## src/rtl/mux_nx1_stream_pkg.sv

```systemverilog
// Shared constants and helpers for the N-to-1 streaming multiplexer.
package mux_nx1_stream_pkg;

    // Candidate selection modes
    localparam int MODE_FIXED = 0;
    localparam int MODE_RR    = 1;

    // Select width for n channels, never narrower than one bit
    function automatic int clog2_min1(input int n);
        return (n <= 2) ? 1 : $clog2(n);
    endfunction

endpackage

```

## src/rtl/mux_nx1_stream_if.sv

```systemverilog
// Handshake bundle between N producers, the multiplexer and one consumer.
// master: the environment (producers + consumer); slave: the multiplexer.
interface mux_nx1_stream_if
    import mux_nx1_stream_pkg::*;
#(
    parameter int N = 4,
    parameter int W = 8
);
    localparam int SW = clog2_min1(N);

    logic [N*W-1:0] d;
    logic [N-1:0]   d_valid;
    logic [N-1:0]   d_ready;
    logic [SW-1:0]  sel;
    logic [W-1:0]   y;
    logic           y_valid;
    logic           y_ready;
    logic [SW-1:0]  grant;

    modport master (
        output d, d_valid, sel, y_ready,
        input  d_ready, y, y_valid, grant
    );

    modport slave (
        input  d, d_valid, sel, y_ready,
        output d_ready, y, y_valid, grant
    );

endinterface

```

## src/rtl/mux_nx1_stream_rr_arbiter.sv

```systemverilog
// Combinational round-robin search: picks the first requesting channel
// starting at ptr_i and wrapping modulo N. The pointer itself lives in
// the caller.
module rr_arbiter
    import mux_nx1_stream_pkg::*;
#(
    parameter int N  = 4,
    parameter int SW = clog2_min1(N)
) (
    input  logic [N-1:0]  req_i,
    input  logic [SW-1:0] ptr_i,
    output logic [SW-1:0] gnt_idx_o,
    output logic          gnt_any_o
);
    localparam logic [SW:0] N_W = (SW+1)'(N);

    logic [SW:0] idx_s;

    // Scan from farthest to nearest so the nearest requester after ptr wins
    always_comb begin
        gnt_idx_o = '0;
        gnt_any_o = 1'b0;
        idx_s     = '0;
        for (int k = N - 1; k >= 0; k--) begin
            idx_s = {1'b0, ptr_i} + (SW+1)'(k);
            if (idx_s >= N_W) begin
                idx_s = idx_s - N_W;
            end else begin
                idx_s = idx_s;
            end
            if (req_i[idx_s[SW-1:0]]) begin
                gnt_idx_o = idx_s[SW-1:0];
                gnt_any_o = 1'b1;
            end else begin
                gnt_any_o = gnt_any_o;
            end
        end
    end

endmodule

```

## src/rtl/mux_nx1_stream.sv

```systemverilog
// N-to-1, W-bit registered multiplexer with per-channel valid/ready.
// MODE_FIXED: the select input names the channel; MODE_RR: round-robin
// among valid channels. One output register stage, full throughput.
module mux_nx1_stream
    import mux_nx1_stream_pkg::*;
#(
    parameter int N    = 4,
    parameter int W    = 8,
    parameter int MODE = MODE_FIXED
) (
    input  logic            clk_i,
    input  logic            rst_i,
    mux_nx1_stream_if.slave bus
);
    localparam int              SW       = clog2_min1(N);
    localparam logic [SW:0]     N_W      = (SW+1)'(N);
    localparam logic [SW-1:0]   LAST_IDX = SW'(N - 1);

    logic [SW-1:0] cand_idx_s;
    logic          cand_any_s;
    logic [W-1:0]  cand_data_s;
    logic          cand_valid_s;
    logic          load_en_s;
    logic          xfer_s;
    logic [N-1:0]  d_ready_s;

    logic [W-1:0]  y_q, y_d;
    logic          y_valid_q, y_valid_d;
    logic [SW-1:0] grant_q, grant_d;

    // Output register is free when empty or being drained this cycle
    assign load_en_s = !y_valid_q | bus.y_ready;
    assign xfer_s    = load_en_s & cand_any_s & cand_valid_s;

    generate
        if (MODE == MODE_RR) begin : g_rr
            logic [SW-1:0] ptr_q, ptr_d;

            rr_arbiter #(.N(N), .SW(SW)) u_arb (
                .req_i     (bus.d_valid),
                .ptr_i     (ptr_q),
                .gnt_idx_o (cand_idx_s),
                .gnt_any_o (cand_any_s)
            );

            // Advance pointer past the channel just served, wrapping at N-1
            always_comb begin
                if (xfer_s) begin
                    if (cand_idx_s == LAST_IDX) begin
                        ptr_d = '0;
                    end else begin
                        ptr_d = cand_idx_s + SW'(1);
                    end
                end else begin
                    ptr_d = ptr_q;
                end
            end

            // Round-robin pointer register
            always_ff @(posedge clk_i or posedge rst_i) begin
                if (rst_i) begin
                    ptr_q <= '0;
                end else begin
                    ptr_q <= ptr_d;
                end
            end
        end else begin : g_fixed
            // Select input is the candidate; out-of-range selects offer nothing
            always_comb begin
                cand_idx_s = bus.sel;
                cand_any_s = ({1'b0, bus.sel} < N_W);
            end
        end
    endgenerate

    // Fetch data and valid of the candidate channel
    always_comb begin
        cand_data_s  = '0;
        cand_valid_s = 1'b0;
        for (int i = 0; i < N; i++) begin
            if (cand_idx_s == SW'(i)) begin
                cand_data_s  = bus.d[i*W +: W];
                cand_valid_s = bus.d_valid[i];
            end else begin
                cand_valid_s = cand_valid_s;
            end
        end
    end

    // One-hot ready towards the candidate; silent while reset is held
    always_comb begin
        d_ready_s = '0;
        for (int i = 0; i < N; i++) begin
            if (cand_idx_s == SW'(i)) begin
                d_ready_s[i] = load_en_s & cand_any_s & !rst_i;
            end else begin
                d_ready_s[i] = 1'b0;
            end
        end
    end

    // Next output state: load on transfer, empty on idle load slot, else hold
    always_comb begin
        y_d       = y_q;
        y_valid_d = y_valid_q;
        grant_d   = grant_q;
        if (load_en_s) begin
            if (xfer_s) begin
                y_d       = cand_data_s;
                y_valid_d = 1'b1;
                grant_d   = cand_idx_s;
            end else begin
                y_valid_d = 1'b0;
            end
        end else begin
            y_valid_d = y_valid_q;
        end
    end

    // Output register stage
    always_ff @(posedge clk_i or posedge rst_i) begin
        if (rst_i) begin
            y_q       <= '0;
            y_valid_q <= 1'b0;
            grant_q   <= '0;
        end else begin
            y_q       <= y_d;
            y_valid_q <= y_valid_d;
            grant_q   <= grant_d;
        end
    end

    assign bus.d_ready = d_ready_s;
    assign bus.y       = y_q;
    assign bus.y_valid = y_valid_q;
    assign bus.grant   = grant_q;

endmodule

```

## src/flat_wrapper.sv

```systemverilog
// flat-port wrapper written by rule: the top's interface ports become plain ports
module mux_nx1_stream_flat import mux_nx1_stream_pkg::*;
#(
    parameter int N    = 4,
    parameter int W    = 8,
    parameter int MODE = MODE_FIXED
)
  (clk_i, rst_i, bus_d, bus_d_valid, bus_sel, bus_y_ready, bus_d_ready, bus_y, bus_y_valid, bus_grant);
  mux_nx1_stream_if #(.N(N), .W(W)) bus_i ();
  input  logic clk_i;
  input  logic rst_i;
  input wire logic [$bits(bus_i.d)-1:0] bus_d;
  input wire logic [$bits(bus_i.d_valid)-1:0] bus_d_valid;
  input wire logic [$bits(bus_i.sel)-1:0] bus_sel;
  input wire logic [$bits(bus_i.y_ready)-1:0] bus_y_ready;
  output wire logic [$bits(bus_i.d_ready)-1:0] bus_d_ready;
  output wire logic [$bits(bus_i.y)-1:0] bus_y;
  output wire logic [$bits(bus_i.y_valid)-1:0] bus_y_valid;
  output wire logic [$bits(bus_i.grant)-1:0] bus_grant;
  assign bus_i.d = bus_d;
  assign bus_i.d_valid = bus_d_valid;
  assign bus_i.sel = bus_sel;
  assign bus_i.y_ready = bus_y_ready;
  assign bus_d_ready = bus_i.d_ready;
  assign bus_y = bus_i.y;
  assign bus_y_valid = bus_i.y_valid;
  assign bus_grant = bus_i.grant;
  mux_nx1_stream #(.N(N), .W(W), .MODE(MODE)) u_core (.clk_i(clk_i), .rst_i(rst_i), .bus(bus_i));
endmodule
```

## config.mk

```make
export PLATFORM = ihp-sg13g2
export DESIGN_NAME = mux_nx1_stream_flat
export DESIGN_NICKNAME = d
export VERILOG_FILES = /design/src/rtl/mux_nx1_stream_pkg.sv /design/src/rtl/mux_nx1_stream_if.sv /design/src/rtl/mux_nx1_stream_rr_arbiter.sv /design/src/rtl/mux_nx1_stream.sv /design/src/flat_wrapper.sv
export SDC_FILE = /design/constraint.sdc
export NUM_CORES = 1
export LEC_CHECK = 0
export BUFFER_PORTS_ARGS = -buffer_cell sg13g2_buf_4
export CORE_AREA = 25 25 88 91
export DETAILED_ROUTE_END_ITERATION = 12
export DIE_AREA = 0 0 113 116
export PLACE_DENSITY = 0.67
export SETUP_SLACK_MARGIN = 0.4
export SYNTH_ARGS = -nofsm -noshare
export SYNTH_HDL_FRONTEND = slang
export SYNTH_SLANG_ARGS = --single-unit
```

## constraint.sdc

```tcl
create_clock -name clk_i -period 0.8 [get_ports clk_i]
set_clock_uncertainty 0.05 [all_clocks]
set_input_delay 0.04 -clock clk_i [delete_from_list [all_inputs] [get_ports clk_i]]
set_output_delay 0.04 -clock clk_i [all_outputs]
set_load 0.01 [all_outputs]
```

==> results of run 1 <==
## worst paths after layout
path | from | end | slack [ns] | cells after the start
max | u_core.bus.y_valid | bus_d_ready[3] | -0.11 | 5
min | rst_i | u_core.bus.y_valid | 0.09 | 2
max reg2reg | u_core.bus.y_valid | u_core.bus.y[3] | -0.04 | 5
min reg2reg | u_core.bus.grant[0] | u_core.bus.grant[0] | 0.29 | 1
max in group asynchronous | rst_i | u_core.bus.y[0] | 0.44 | 3
min in group clk_i | bus_sel[1] | u_core.bus.grant[1] | 0.11 | 4
## registers in the layout (all words and copies together) (netlist names)
register and cells:
u_core.bus.y 8, u_core.bus.y_valid 1, u_core.bus.grant 2
## placed cells by master (no fill, tap or decap)
cell and n:
and3_1 2, o21ai_1 1, dfrbpq_1 2, buf_4 43, nor2b_2 1, inv_1 2, nor2_2 1, nand2_1 2
inv_2 1, mux2_1 11, nand2_2 1, dfrbpq_2 9, nand3_1 2, buf_2 9, nand2b_1 1, nor4_2 2
buf_8 14, mux4_1 8, nor2_1 2, buf_1 17
## timing repair
action	4_1_cts	5_1_grt
pin swaps	0	1
endpoints found under the hold margin	0	0
resized for setup	19	7
cloned	0	0
endpoints found under the setup margin	26	26
setup buffers	7	3
## through the flow
stage,power (W),worst slack (ns),util [%]
2_1_floorplan,0.001181,-0.008440,-
3_3_place_gp,0.001507,-0.04091,53.57
3_5_place_dp,0.001513,-0.05949,53.57
4_1_cts,0.001879,-0.1093,58.55
5_1_grt,0.001992,-0.1690,60.00
6_report,0.001897,-0.1082,60.00
## final cells by class
class | count | area, um^2 | area share, %
multi-input cells | 34 | 673.1 | 27.98
flip-flops and latches | 11 | 555.2 | 23.08
clock buffers | 3 | 27.22 | 1.131
repair buffers | 80 | 1132 | 47.06
clock inverters | 1 | 5.443 | 0.2262
inverters | 2 | 12.70 | 0.5279
## worst reg2reg max path: stages, from the launching register on
cell,delay (ns)
dfrbpq_2,0.20
nand2b_1,0.06
nand3_1,0.11
nand2_2,0.08
buf_8,0.09
mux2_1,0.15
## report_power, final
group          switching, W  internal [W]  total (W)
Combinational      0.000186      0.000528   0.000715
Clock              0.000115     0.0000788   0.000194
Sequential        0.0000652      0.000924   0.000989
## cells by family after synthesis
family	Yosys count	share of synthesized area, %
flip-flops	11	42.13
AO/OA/AOI/OAI	1	0.7092
AND/OR/NAND/NOR	14	10.21
buffers and inverters	6	7.518
multiplexers	19	39.43
## layer usage
metal	part of all wire, %	vias to the layer above	track usage (%)
Metal5	0	-	0
Metal4	0.28	0	0
Metal1	-	371	-
Metal3	38	2	5.935
Metal2	62	274	11.92
==> results.py, run 1 <==
metrics = {
    "logic_synthesis": {
        "synth_cells": 51,
        "postSynthAreaPerCell_um2": 25.08,
        "synth_top_cells_by_count": "dfrbpq_1, mux2_1, mux4_1",
        "netlist_top_cells_area": "dfrbpq_1, mux4_1, mux2_1",
        "yosysWarnings": 1,
        "yosys.area.top_type": "dfrbpq_1",
        "yosysSeqAreaShare_pct": 42.13,
        "synth-seq-cells": 11,
        "synth.top_cell.area_share_pct": 42.13,
        "netlist_area_um2": 1279,
        "synth.distinct_cells": 17,
        "synth-main-ff-cell": "dfrbpq_1",
        "synth_nets": 92,
    },
    "drt": {
        "totalWireLength_mm": 3.948,
        "drc": 0,
        "wl_per_cell_um": 30.14,
        "route.metal4.wl_um": 11,
        "antenna_left": 0,
        "dr.pass1.iters": 4,
        "drt_iter0_drc": 26,
        "wl_metal3_mm": 1.487,
        "vias": 647,
        "avgViaCountPerCell": 4.939,
        "wl_metal2_mm": 2.450,
    },
    "setup_path": {
        "cp_num_buf_inv": 2,
        "worstPathArrival_ns": 0.82,
        "cpMaxStageDelayCell": "dfrbpq_2",
        "setup.worst_path.end_class": "primary output",
        "path_cells": "buf_2, nor2b_2, nor2_2, and3_1, buf_8",
        "cp_max_fo": 3,
        "worst_path_largest_cell_delay_ns": 0.20,
        "crit_type": "reg -> out",
        "cp-start-kind": "flip-flop",
        "crit_family": "simple AND/OR/NAND/NOR gates",
        "required_ns": 0.71,
    },
    "grt": {
        "grt_pass1_wl_mm": 5.875,
        "grt_antenna_before_repair": 0,
        "grt_pass1_vias": 757,
        "grt_max_degree": 8,
        "grt_overflow": 0,
        "track_usage_pct": 4.313,
    },
    "sta": {
        "period_minus_slack_ns": 0.9082,
        "relSlewSlack_pct": 94.03,
        "setup_slack_ns": -0.1082,
        "worst_pin_slew_ns": 0.1496,
        "fmax_ghz": 1.101,
        "holdWs_ns": 0.09441,
        "period_share_pct": 113.5,
        "finalSetupViolations": 13,
        "finalHoldViolations": 0,
        "rsz0062_at_grt": "yes",
        "fin_setup_tns_ns": -0.6232,
        "drv_slew": 0,
        "drv_fanout": 0,
    },
    "cells_and_area": {
        "drive_above_1_share_pct": 61.83,
        "insertedDiodeCount": 0,
        "area_delta_synth_final_pct": 88.08,
        "stdcell_area_um2": 2406,
        "final_cells": 131,
        "fill_cells": 203,
        "final_nets": 173,
    },
    "pwr": {
        "pwr_density_cell_nw_per_um2": 788.5,
        "p_leak_nw": 127.2,
        "irDropWorstVdd_mv": 5.011,
    },
    "floorplan": {
        "fp.dieArea_um2": 13110,
        "pin_count": 56,
        "fp.dieW_um": 113,
        "rows": 17,
        "core_um2": 4010,
        "tap_cells": 0,
        "start_util_pct": 31.90,
        "die_y_um": 116,
    },
    "clocking": {
        "tritoncts": "built",
        "numClockSinks": 11,
        "cts_buffers": 3,
        "path_clk_slew_ns": 0.06,
        "worstSkewPairLatency_ns": 0.16,
        "cts_root_buffer": "buf_2",
        "cts_hold_buffers": 0,
        "cts_max_level": 1,
        "cts_buffer_depth": 2,
    },
    "worst_hold_path": {
        "hold_class": "in -> async",
    },
    "flow_run": {
        "drv_cap": 0,
    },
    "status": {
        "status": "finished with violations",
        "violations": "negative setup slack",
    },
    "placed_design": {
        "gp_congestion": 0.5150,
        "hpwl_mm": 3.444,
        "postPlaceCellArea_um2": 2148,
        "dp_cells": 117,
        "numPortBuffers": 55,
    },
}
Power figures use the tool's default switching activity.
==> run 2: changes to the inputs <==
--- a/config.mk
+++ b/config.mk
@@ -9,6 +9,7 @@
 export CORE_AREA = 25 25 88 91
 export DETAILED_ROUTE_END_ITERATION = 12
 export DIE_AREA = 0 0 113 116
+export MAX_ROUTING_LAYER = Metal4
 export PLACE_DENSITY = 0.67
 export SETUP_SLACK_MARGIN = 0.4
 export SYNTH_ARGS = -nofsm -noshare
==> run 2 against run 1 <==
  * The flow still finishes with violations (negative setup slack)
  * Via count rose by 0.46%
  * Sequential power barely moved
  * Clock power barely moved
  * Combinational power about the same
==> results.py, run 2 (synthesis gave the netlist of run 1 again) <==
metrics = {
    "pwr": {
        "p_leak_nw": 127.2,
        "pwr_density_cell_nw_per_um2": 787.5,
        "irDropWorstVdd_mv": 5.010,
    },
    "drt": {
        "drc": 0,
        "vias": 650,
        "drt_iter0_drc": 33,
        "wl_per_cell_um": 30.05,
        "avgViaCountPerCell": 4.962,
        "antenna_left": 0,
        "wl_metal3_mm": 1.496,
        "route.metal4.wl_um": 11,
        "wl_metal2_mm": 2.428,
        "totalWireLength_mm": 3.936,
        "top_layer_used": "Metal4",
        "dr.pass1.iters": 4,
    },
    "cells_and_area": {
        "area_delta_synth_final_pct": 88.08,
        "stdcell_area_um2": 2406,
        "mostFrequentLayoutCell": "buf_4",
        "final_nets": 173,
        "postLayoutCoreUtil_pct": 60.00,
        "insertedDiodeCount": 0,
        "final_cell_mix": "buf_4, buf_1, buf_8",
        "largest_reg_flops": 8,
        "drive_above_1_share_pct": 61.83,
    },
    "placed_design": {
        "postPlaceCellArea_um2": 2148,
        "numPortBuffers": 55,
        "place_ws_ns": -0.05949,
        "hpwl_mm": 3.444,
        "gp_congestion": 0.6408,
    },
    "sta": {
        "period_minus_slack_ns": 0.9090,
        "relSlewSlack_pct": 94.07,
        "setup_slack_ns": -0.1090,
        "worst_pin_slew_ns": 0.1487,
        "drv_fanout": 0,
        "rsz0062_at_grt": "yes",
        "finalSetupViolations": 13,
        "fin_setup_tns_ns": -0.6464,
        "period_share_pct": 113.6,
        "finalHoldViolations": 0,
        "fmax_ghz": 1.100,
        "drv_slew": 0,
    },
    "floorplan": {
        "rows": 17,
        "fp.dieW_um": 113,
        "pin_count": 56,
        "start_util_pct": 31.90,
        "fp.dieArea_um2": 13110,
        "tap_cells": 0,
        "core_um2": 4010,
        "die_y_um": 116,
    },
    "clocking": {
        "worstSkewPairLatency_ns": 0.16,
        "cts_hold_buffers": 0,
        "numClockSinks": 11,
        "path_clk_slew_ns": 0.06,
        "cts_buffer_depth": 2,
        "cts_max_level": 1,
        "cts_buffers": 3,
        "tritoncts": "built",
        "cts_root_buffer": "buf_2",
    },
    "setup_path": {
        "cpMaxStageDelayCell": "dfrbpq_2",
        "cp-start-kind": "flip-flop",
        "worstPathArrival_ns": 0.82,
        "cp_max_fo": 3,
        "worst_path_largest_cell_delay_ns": 0.20,
        "setup.worst_path.end_class": "primary output",
        "crit_type": "reg -> out",
        "required_ns": 0.71,
        "path_cells": "buf_2, nor2b_2, nor2_2, and3_1, buf_8",
    },
    "status": {
        "status": "finished with violations",
        "violations": "negative setup slack",
    },
    "grt": {
        "grt_antenna_before_repair": 0,
        "grt_pass1_wl_mm": 5.882,
        "track_usage_pct": 5.950,
        "grt_pass1_vias": 764,
        "grt_overflow": 0,
        "grt_max_degree": 8,
    },
    "flow_run": {
        "drv_cap": 0,
    },
    "worst_hold_path": {
        "hold_class": "in -> async",
    },
}
## run 2: cell counts in the layout (fill, tap and decap cells not counted)
No cell type changed its count.
## run 2: cell type report
type / instances / area (um^2)
fill: 203 / 1604
timing repair buffer: 80 / 1132
multi-input combinational: 34 / 673.1
sequential: 11 / 555.2
clock buffer: 3 / 27.22
inverter: 2 / 12.70
clock inverter: 1 / 5.443
## run 2: worst paths after layout
path,from,to,slack [ns],depth (start not counted)
hold reg to reg,u_core.bus.y[0],u_core.bus.y[0],0.29,1
setup / recovery,u_core.bus.y_valid,bus_d_ready[3],-0.11,5
max in group asynchronous,rst_i,u_core.bus.y[3],0.44,3
setup reg to reg,u_core.bus.y_valid,u_core.bus.y[3],-0.04,5
hold / removal,rst_i,u_core.bus.y_valid,0.09,2
min in group clk_i,bus_sel[1],u_core.bus.grant[1],0.11,4
## run 2: report_power, final
group / internal, W / switching, W
clock network: 0.0000787 / 0.000113
registers: 0.000924 / 0.0000653
logic: 0.000528 / 0.000186
total: 0.00153 / 0.000364
## run 2: metal layers
layer | vias to the layer above | global-route usage (%)
Metal1 | 371 | -
Metal2 | 277 | 11.92
Metal3 | 2 | 5.935
Metal4 | 0 | 0
Metal5 | - | -
## run 2: per-stage QoR
step	hold slack [ns]	power [W]	instances
6_report	0.09257	0.001895	131
5_1_grt	0.08753	0.001992	131
4_1_cts	0.08699	0.001879	128
3_5_place_dp	0.2287	0.001513	117
3_3_place_gp	0.2281	0.001507	117
2_1_floorplan	0.06093	0.001181	51
## run 2: what timing repair did
item | 4_1_cts | 5_1_grt
setup buffers | 7 | 3
endpoints found under the setup margin | 26 | 26
gates resized for setup | 19 | 7
pin swaps | 0 | 1
## run 2: worst max-delay path: cells and delay by family (launching register included)
kind | cells | cell delay (ns)
buffers and inverters | 2 | 0.15
DFF | 1 | 0.20
and+or+nand+nor | 3 | 0.31
==> run 3: changes to the inputs <==
--- a/config.mk
+++ b/config.mk
@@ -10,7 +10,6 @@
 export DETAILED_ROUTE_END_ITERATION = 12
 export DIE_AREA = 0 0 113 116
 export MAX_ROUTING_LAYER = Metal4
-export PLACE_DENSITY = 0.67
 export SETUP_SLACK_MARGIN = 0.4
 export SYNTH_ARGS = -nofsm -noshare
 export SYNTH_HDL_FRONTEND = slang
==> constraint.sdc (replaced) <==
create_clock -name clk_i -period 1 [get_ports clk_i]
set_clock_uncertainty 0.05 [all_clocks]
set_input_delay 0.05 -clock clk_i [delete_from_list [all_inputs] [get_ports clk_i]]
set_output_delay 0.05 -clock clk_i [all_outputs]
set_load 0.01 [all_outputs]
==> run 3 against run 2 <==
  * The flow now finishes without violations
  * Core utilization down 4.8 points
  * Via count down 3.4%
  * Sequential power down 22%
  * Combinational power down 36%
  * Global-route usage down 0.31 points
  * Highest routed layer unchanged
  * Worst hold slack better by 0.024 ns
==> results.py, run 3 (synthesis gave the netlist of run 1 again) <==
metrics = {
    "drt": {
        "wl_metal3_mm": 1.500,
        "dr.pass1.iters": 3,
        "antenna_left": 0,
        "avgViaCountPerCell": 5.190,
        "drt_iter0_drc": 48,
        "totalWireLength_mm": 3.841,
        "wl_per_cell_um": 31.74,
        "drc": 0,
        "vias": 628,
        "wl_metal2_mm": 2.330,
        "top_layer_used": "Metal4",
        "route.metal4.wl_um": 9,
    },
    "setup_path": {
        "crit_type": "reg -> out",
        "r2r_cells": 5,
        "cp_max_fo": 3,
        "worstPathArrival_ns": 0.78,
        "critical_path.reg2reg.endpoint": "u_core.bus.y[4]",
        "required_ns": 0.90,
        "r2r_setup_slack_ns": 0.12,
        "setup.worst_path.end_class": "primary output",
        "r2r-start": "u_core.bus.y_valid",
        "cp-start-kind": "flip-flop",
    },
    "floorplan": {
        "rows": 17,
        "die_y_um": 116,
        "fp.dieArea_um2": 13110,
        "core_um2": 4010,
        "pin_count": 56,
        "tap_cells": 0,
        "start_util_pct": 31.90,
        "fp.dieW_um": 113,
    },
    "grt": {
        "grt_max_degree": 9,
        "track_usage_pct": 5.637,
        "grt_overflow": 0,
        "grt_pass1_wl_mm": 5.486,
        "grt_antenna_before_repair": 0,
        "grt_pass1_vias": 708,
    },
    "cells_and_area": {
        "fill_cells": 216,
        "insertedDiodeCount": 0,
        "final_cells": 121,
        "final_cell_mix": "buf_4, mux2_1, buf_1",
        "area_delta_synth_final_pct": 73.19,
        "mostFrequentLayoutCell": "buf_4",
        "largest_reg_flops": 8,
        "final_nets": 163,
        "drive_above_1_share_pct": 61.16,
        "postLayoutCoreUtil_pct": 55.25,
    },
    "status": {
        "status": "completed",
    },
    "sta": {
        "fin_setup_tns_ns": 0,
        "period_share_pct": 87.95,
        "rsz0062_at_grt": "yes",
        "drv_fanout": 0,
        "drv_slew": 0,
        "fmax_ghz": 1.137,
        "worst_pin_slew_ns": 0.2119,
        "relSlewSlack_pct": 91.55,
        "period_minus_slack_ns": 0.8795,
        "holdWs_ns": 0.1164,
        "finalHoldViolations": 0,
        "setup_slack_ns": 0.1205,
        "finalSetupViolations": 0,
    },
    "pwr": {
        "p_leak_nw": 134.5,
        "pwr_density_cell_nw_per_um2": 623.1,
        "irDropWorstVdd_mv": 3.209,
    },
    "flow_run": {
        "drv_cap": 0,
    },
    "clocking": {
        "cts_max_level": 1,
        "numClockSinks": 11,
        "cts_root_buffer": "buf_2",
        "tritoncts": "built",
        "worstSkewPairLatency_ns": 0.17,
        "path_clk_slew_ns": 0.06,
        "cts_buffer_depth": 2,
        "cts_buffers": 3,
        "cts_hold_buffers": 0,
    },
    "worst_hold_path": {
        "hold_class": "in -> async",
    },
    "placed_design": {
        "dp_cells": 107,
        "place_ws_ns": 0.07925,
        "hpwl_mm": 3.404,
        "numPortBuffers": 55,
        "gp_congestion": 0.6387,
    },
}
## run 3: report_power, final
part | switching (W) | internal (W)
registers | 0.0000368 | 0.000731
clock network | 0.0000922 | 0.0000630
logic | 0.000143 | 0.000314
## run 3: cell type report
class / instances / area (um^2) / area share [%]
Clock buffer: 3 / 27.22 / 1.229
Multi-Input combinational cell: 34 / 673.1 / 30.38
Sequential cell: 11 / 549.8 / 24.82
Timing Repair Buffer: 70 / 948.9 / 42.83
Clock inverter: 1 / 5.443 / 0.2457
Inverter: 2 / 10.89 / 0.4914
## run 3: routing by layer
metal / up-vias / global-route usage [%]
Metal3: 6 / 5.767
Metal1: 351 / -
Metal2: 271 / 11.11
Metal4: 0 / 0
Metal5: - / -
## run 3: what timing repair did
action	in CTS	in global routing
setup buffers	2	8
pin swaps	3	2
resized for setup	4	9
setup endpoints to repair	15	25
## run 3: worst max path at each step
stage / startpoint / end / slack, ns / cells after the start
floorplan: bus_sel[0] / u_core.bus.grant[0] / 0.18 / 6
global placement: bus_sel[0] / u_core.bus.grant[0] / 0.10 / 6
detailed placement: bus_sel[0] / u_core.bus.y[1] / 0.08 / 6
CTS: u_core.bus.y_valid / u_core.bus.y[4] / 0.12 / 5
global route: u_core.bus.y_valid / u_core.bus.y[4] / 0.07 / 5
finish: u_core.bus.y_valid / bus_d_ready[2] / 0.12 / 4
## run 3: stage by stage
step           cell area (um^2)  total power [W]
5_1_grt                    2215         0.001444
3_5_place_dp               2048         0.001194
6_report                   2215         0.001380
3_3_place_gp               2048         0.001189
2_1_floorplan              1279        0.0009397
4_1_cts                    2117         0.001352
## run 3: worst max-delay path: stages (launching register included)
cell and delay (ns):
dfrbpq_2 0.21, nor2b_2 0.10, buf_1 0.08, nor4_2 0.10
buf_4 0.13
